<file path="src/rtl/cpu_defs.sv">
// Shared definitions for the execute-stage HI/LO unit: HI/LO source encodings,
// divider iteration count and the controller state type.
package cpu_defs;

    localparam logic [1:0] HILO_SRC_MUL  = 2'b00;
    localparam logic [1:0] HILO_SRC_DIV  = 2'b01;
    localparam logic [1:0] HILO_SRC_REG  = 2'b10;
    localparam logic [1:0] HILO_SRC_NONE = 2'b11;

    localparam int DIV_ITERS = 32;

    typedef enum logic [1:0] {
        IDLE = 2'd0,
        MUL  = 2'd1,
        DIV  = 2'd2
    } state_e;

endpackage

</file>
<file path="src/rtl/div_iter.sv">
// Unsigned 32-bit radix-2 restoring divider. The first quotient bit is resolved
// on the start edge, so the result is ready while done is high (iteration 31).
module div_iter
    import cpu_defs::*;
(
    input  logic        clk,
    input  logic        resetn,
    input  logic        start,
    input  logic [31:0] dividend,
    input  logic [31:0] divisor,
    output logic [31:0] quotient,
    output logic [31:0] remainder,
    output logic        done
);

    logic        run_q, run_d;
    logic [5:0]  cnt_q, cnt_d;
    logic [31:0] rem_q, rem_d;
    logic [31:0] quo_q, quo_d;
    logic [31:0] dvs_q, dvs_d;
    logic [63:0] nxt;

    // One restoring step: shift the next dividend bit into the partial remainder.
    function automatic logic [63:0] step(input logic [31:0] r, input logic [31:0] q,
                                         input logic [31:0] d);
        logic [32:0] t;
        t = {r, q[31]};
        if (t >= {1'b0, d})
            return {t[31:0] - d, q[30:0], 1'b1};
        else
            return {t[31:0], q[30:0], 1'b0};
    endfunction

    assign done      = run_q && (cnt_q == 6'(DIV_ITERS - 1));
    assign quotient  = quo_q;
    assign remainder = rem_q;

    always_comb begin
        run_d = run_q;
        cnt_d = cnt_q;
        rem_d = rem_q;
        quo_d = quo_q;
        dvs_d = dvs_q;
        nxt   = '0;
        if (start) begin
            nxt   = step(32'd0, dividend, divisor);
            rem_d = nxt[63:32];
            quo_d = nxt[31:0];
            dvs_d = divisor;
            run_d = 1'b1;
            cnt_d = '0;
        end else if (run_q) begin
            if (done) begin
                run_d = 1'b0;
                cnt_d = '0;
            end else begin
                nxt   = step(rem_q, quo_q, dvs_q);
                rem_d = nxt[63:32];
                quo_d = nxt[31:0];
                cnt_d = cnt_q + 6'd1;
            end
        end
    end

    always_ff @(posedge clk) begin
        if (!resetn) begin
            run_q <= 1'b0;
            cnt_q <= '0;
        end else begin
            run_q <= run_d;
            cnt_q <= cnt_d;
        end
        rem_q <= rem_d;
        quo_q <= quo_d;
        dvs_q <= dvs_d;
    end

endmodule

</file>
<file path="src/rtl/mul_div_hilo.sv">
// Execute-stage HI/LO unit: single-cycle multiply, 32-cycle divide, MTHI/MTLO,
// and the architectural HI/LO registers with a stall indication.
module mul_div_hilo
    import cpu_defs::*;
#(
    parameter int WIDTH = 32
) (
    input  logic             clk,
    input  logic             resetn,
    input  logic             op_valid,
    input  logic             mul,
    input  logic             div,
    input  logic             mul_signed,
    input  logic             div_signed,
    input  logic             HI_write,
    input  logic             LO_write,
    input  logic [1:0]       HI_MemtoReg,
    input  logic [1:0]       LO_MemtoReg,
    input  logic [WIDTH-1:0] src_a,
    input  logic [WIDTH-1:0] src_b,
    output logic             busy,
    output logic [WIDTH-1:0] hi,
    output logic [WIDTH-1:0] lo
);

    state_e             state_q, state_d;
    logic [WIDTH-1:0]   hi_q, hi_d, lo_q, lo_d;
    logic               issue;
    logic               hiw_q, low_q, negq_q, negr_q;
    logic [1:0]         hi_src_q, lo_src_q;
    logic [WIDTH-1:0]   a_q;
    logic [2*WIDTH-1:0] prod_q;
    logic signed [2*WIDTH-1:0] ma, mb, prod;
    logic [WIDTH-1:0]   abs_a, abs_b, dq, dr, q_fix, r_fix;
    logic               div_done;

    function automatic logic [WIDTH-1:0] hilo_sel(input logic [1:0] src,
            input logic [WIDTH-1:0] cur, input logic [WIDTH-1:0] m,
            input logic [WIDTH-1:0] d, input logic [WIDTH-1:0] r);
        case (src)
            HILO_SRC_MUL: return m;
            HILO_SRC_DIV: return d;
            HILO_SRC_REG: return r;
            default:      return cur;
        endcase
    endfunction

    assign issue = op_valid && (state_q == IDLE) && (mul || div);
    assign busy  = (state_q != IDLE);
    assign hi    = hi_q;
    assign lo    = lo_q;

    // Extending straight to 64 bits gives the same low 64 product bits as 33-bit extension.
    assign ma   = mul_signed ? {{WIDTH{src_a[WIDTH-1]}}, src_a} : {{WIDTH{1'b0}}, src_a};
    assign mb   = mul_signed ? {{WIDTH{src_b[WIDTH-1]}}, src_b} : {{WIDTH{1'b0}}, src_b};
    assign prod = ma * mb;

    assign abs_a = (div_signed && src_a[WIDTH-1]) ? -src_a : src_a;
    assign abs_b = (div_signed && src_b[WIDTH-1]) ? -src_b : src_b;
    assign q_fix = negq_q ? -dq : dq;
    assign r_fix = negr_q ? -dr : dr;

    div_iter u_div (
        .clk      (clk),
        .resetn   (resetn),
        .start    (issue && div),
        .dividend (abs_a),
        .divisor  (abs_b),
        .quotient (dq),
        .remainder(dr),
        .done     (div_done)
    );

    always_comb begin
        state_d = state_q;
        hi_d    = hi_q;
        lo_d    = lo_q;
        case (state_q)
            IDLE: begin
                if (op_valid) begin
                    if (div) begin
                        state_d = DIV;
                    end else if (mul) begin
                        state_d = MUL;
                    end else begin
                        if (HI_write && HI_MemtoReg == HILO_SRC_REG) hi_d = src_a;
                        if (LO_write && LO_MemtoReg == HILO_SRC_REG) lo_d = src_a;
                    end
                end
            end
            MUL: begin
                state_d = IDLE;
                if (hiw_q) hi_d = hilo_sel(hi_src_q, hi_q, prod_q[2*WIDTH-1:WIDTH], r_fix, a_q);
                if (low_q) lo_d = hilo_sel(lo_src_q, lo_q, prod_q[WIDTH-1:0], q_fix, a_q);
            end
            DIV: begin
                if (div_done) begin
                    state_d = IDLE;
                    if (hiw_q) hi_d = hilo_sel(hi_src_q, hi_q, prod_q[2*WIDTH-1:WIDTH], r_fix, a_q);
                    if (low_q) lo_d = hilo_sel(lo_src_q, lo_q, prod_q[WIDTH-1:0], q_fix, a_q);
                end
            end
            default: state_d = IDLE;
        endcase
    end

    always_ff @(posedge clk) begin
        if (!resetn) begin
            state_q <= IDLE;
            hi_q    <= '0;
            lo_q    <= '0;
        end else begin
            state_q <= state_d;
            hi_q    <= hi_d;
            lo_q    <= lo_d;
        end
        if (issue) begin
            hiw_q    <= HI_write;
            low_q    <= LO_write;
            hi_src_q <= HI_MemtoReg;
            lo_src_q <= LO_MemtoReg;
            a_q      <= src_a;
            prod_q   <= prod;
            negq_q   <= div_signed && (src_a[WIDTH-1] ^ src_b[WIDTH-1]);
            negr_q   <= div_signed && src_a[WIDTH-1];
        end
    end

endmodule

</file>
<file path="config.mk">
export PLATFORM = asap7
export DESIGN_NAME = mul_div_hilo
export DESIGN_NICKNAME = d
export VERILOG_FILES = /design/src/rtl/cpu_defs.sv /design/src/rtl/div_iter.sv /design/src/rtl/mul_div_hilo.sv
export SDC_FILE = /design/constraint.sdc
export NUM_CORES = 2
export LEC_CHECK = 0
export BUFFER_PORTS_ARGS = -buffer_cell BUFx2_ASAP7_75t_R
export CORE_ASPECT_RATIO = 0.75
export CORE_MARGIN = 1.5
export CORE_UTILIZATION = 43
export CORNER = BC
export CTS_CLUSTER_SIZE = 40
export DETAILED_ROUTE_END_ITERATION = 10
export HOLD_SLACK_MARGIN = 8.0
export PLACE_DENSITY_LB_ADDON = 0.05
export SLEW_MARGIN = 40
export SYNTH_ARGS = -nofsm -noshare
export SYNTH_HDL_FRONTEND = slang
export SYNTH_SLANG_ARGS = --single-unit
</file>
<file path="constraint.sdc">
# times in ps, capacitances in fF
create_clock -name clk -period 1640 [get_ports clk]
set_input_delay 164 -clock clk [delete_from_list [all_inputs] [get_ports clk]]
set_output_delay 164 -clock clk [all_outputs]
set_load 5 [all_outputs]
</file>
==> reports/results.txt <==
Clk pin slew, worst setup/hold paths = 15 ps
Post-synthesis adder-cell area fraction = 29.5%
Area leader, netlist = FAx1
Final GP Congestion = 0.634
Setup TNS = 0 ps
FF+latch count, synth = 273
Gr usage total = 14.2%
Status = complete, no violations
Initial core utilization = 43.3%
IO buf count = 141
M3 WL = 12600 um
Final setup vio count = 0
Crit-path max cell delay = 97 ps
Worst Setup Path Type = input pin to flop
CP Max Fanout = 53
Clk buf depth = 3
Post-CTS Setup Bufs = 0
Reg-to-Reg Start = u_div.remainder[0]
Mean Syn Cell Area = 0.108 um2
Layout cell share with drive strength beyond 1 = 36.6%
Fmax = 0.834 GHz
Largest family of logic cells by synthesized area = adder cells
Grt M4 use = 6.02%
H-tree levels = 1
Slew headroom = 34.6%
Grt ovf = 0
Hold WC Path Type = flop to flop
Fin crit period = 1200 ps
First-pass DRT Iterations = 4
Fin. Hold Viols = 0
Hold-fix buffers, CTS = 0
Endpoint class of the critical path = flop
GRT M3 Usage = 24.8%
Antenna-violating nets left = 0
Average wire per standard cell = 3.34 um
Clock root cell = BUFx16f
Synth unique cells = 37
Num CTS Buffers = 17
Worst setup path endpoint = prod_q[62]
CTS tree = done
Critical path's most frequent cell = FAx1
Reg2reg path depth = 16
Die Ht = 43.5 um
I/O pins = 142
Worst Setup SP = src_b[31]
Largest net degree at the start of global routing = 76
Area share of xor/xnor cells in the synthesized design = 15.3%
Main synth FF type = DFFHQNx1
Antenna Cells = 0
Total length of routed wires = 29800 um
Capturing point of the worst reg2reg path = u_div.remainder[29]
Nets = 9760
Row cnt = 149
Fin worst setup slack = 440 ps
Critical Path AT = 1253 ps
Startpoint types = input pin
First-pass GRT wire length = 42200 um
CP required = 1694 ps
Hold Crit Depth = 2
Die area = 2480 um2
M2 usage = 37.6%
Fin crit share = 73.1%
Seq/Total Area, Yosys = 8.46%
Largest cells by area after synthesis = FAx1 26%, AND2x2 11%, XNOR2x2 11%
Hold Slack = 41.3 ps
M2 Wirelength = 12600 um
Max-cap viol count = 0
Skew-Pair Late Insertion Delay = 66 ps
Routed wl M4 = 4110 um
Top-area cell type share of the netlist area = 26.5%
Worst-Margin Slew = 209 ps
Vias in the first global route = 61422
Cts repair resizes = 0
Synth Instances = 8676
Via Count = 69884
Syn nets = 9973
Worst Skew = 8.20 ps
Place WS = 398 ps
Via density = 7.83
Chip width = 57.0 um
Busiest grt layer = M2
Max Slew Vio Count = 0
Post-synthesis cell area = 941 um2
Drt initial violations = 1591
Syn. warnings = 1
Critical-path top delay cell = FAx1
Clock sinks = 273
R2R Setup Slk = 1111 ps
Core Region = 2170 um2
Post-DP HPWL = 23700 um
Residual DRC = 0
Async set-reset flop share out of synthesis = 0%
Post-synthesis simple-gate area fraction = 21.2%
Area growth syn-to-layout = 1.49%
Post-synthesis compound-gate area fraction = 10.9%
RSZ-0062 raised after global routing = no
## worst max-delay path: cells and delay by family
| kind | cells | cell delay (ps) |
|---|---|---|
| compound gates | 3 | 50 |
| xor+xnor | 2 | 67 |
| fa+ha+maj | 12 | 529 |
| buf+inv | 9 | 195 |
| simple gates | 4 | 160 |
## per-layer routing
| metal | part of all wire [%] | up-vias |
|---|---|---|
| M1 | - | 22354 |
| M2 | 42 | 42251 |
| M3 | 42 | 5018 |
| M4 | 14 | 257 |
| M5 | 1.6 | 4 |
| M6 | 0.034 | 0 |
| M7 | 0 | - |
## flip-flops by register name, summed over array words and instances (netlist names), 2 cells and up
name             count
lo_src_q             2
u_div.dvs_q         32
a_q                 32
u_div.remainder     32
hi_src_q             2
lo                  32
u_div.quotient      32
prod_q              64
state_q              2
u_div.cnt_q          6
hi                  32
## area by class of cell
class,instances,area (um2)
Clock inverter,7,0.787
Tap cell,449,13.1
Fill cell,12152,1220
Inverter,2354,103
Clock buffer,23,7.98
Multi-Input combinational cell,5564,723
Sequential cell,273,79.6
Timing Repair Buffer,253,27.5
## Yosys cell counts, drive strengths merged, types with 195 or more instances
library cell,count
NAND2,376
AND2,1198
OA21,216
AO21,370
DFFHQN,273
FA,1220
MAJ,220
INV,2354
XNOR2,646
XOR2,251
BUF,485
AND3,195
## cell families after synthesis
kind of cell	after synthesis
buffers and inverters	2839
AND/OR/NAND/NOR	2251
AO/OA/AOI/OAI	976
adder cells (fa/ha/maj)	1440
flip-flops	273
XOR/XNOR	897
## worst min path at each step
stage	start	to	slack, ps
after global placement	u_div.cnt_q[5]	u_div.cnt_q[5]	41
after global routing	u_div.cnt_q[5]	u_div.cnt_q[5]	44
final	u_div.cnt_q[5]	u_div.cnt_q[5]	41
after floorplan	prod_q[1]	prod_q[1]	35
after CTS	u_div.cnt_q[5]	u_div.cnt_q[5]	42
after detailed placement	u_div.cnt_q[5]	u_div.cnt_q[5]	41
## per-stage QoR
stage	utilization, %	std cells	instance area, um2
global placement	43.1	8851	936
global route	44.0	8923	955
CTS	43.5	8887	946
detailed placement	43.1	8857	937
floorplan	-	8676	941
finish	44.0	8923	955
## layout by cell type (no fill, tap or decap), types with 6 or more instances in the layout
cell type and n:
AO21x1 370, BUFx24 14, OA21x2 216, OR3x1 117, XNOR2x2 646, NOR2x1 182, OAI22x1 6, OR4x1 22
AOI21x1 70, NOR3x1 6, FAx1 1220, AND3x1 195, AO32x1 11, OA211x2 174, AOI211x1 6, AND4x1 29
INVx1 2354, OAI21x1 56, AND5x1 16, XOR2x2 251, OR5x1 8, BUFx2 142, NAND2x1 374, DFFHQNx1 271
MAJx2 220, BUFx12f 7, AND2x2 1198, OR2x2 98, BUFx16f 24, BUFx3 65, AO22x1 32, AO221x1 16
BUFx6f 16, AOI22x1 7
Power is not shown: default switching activity piles up to over one toggle a cycle in this logic, so the estimate is an artifact.
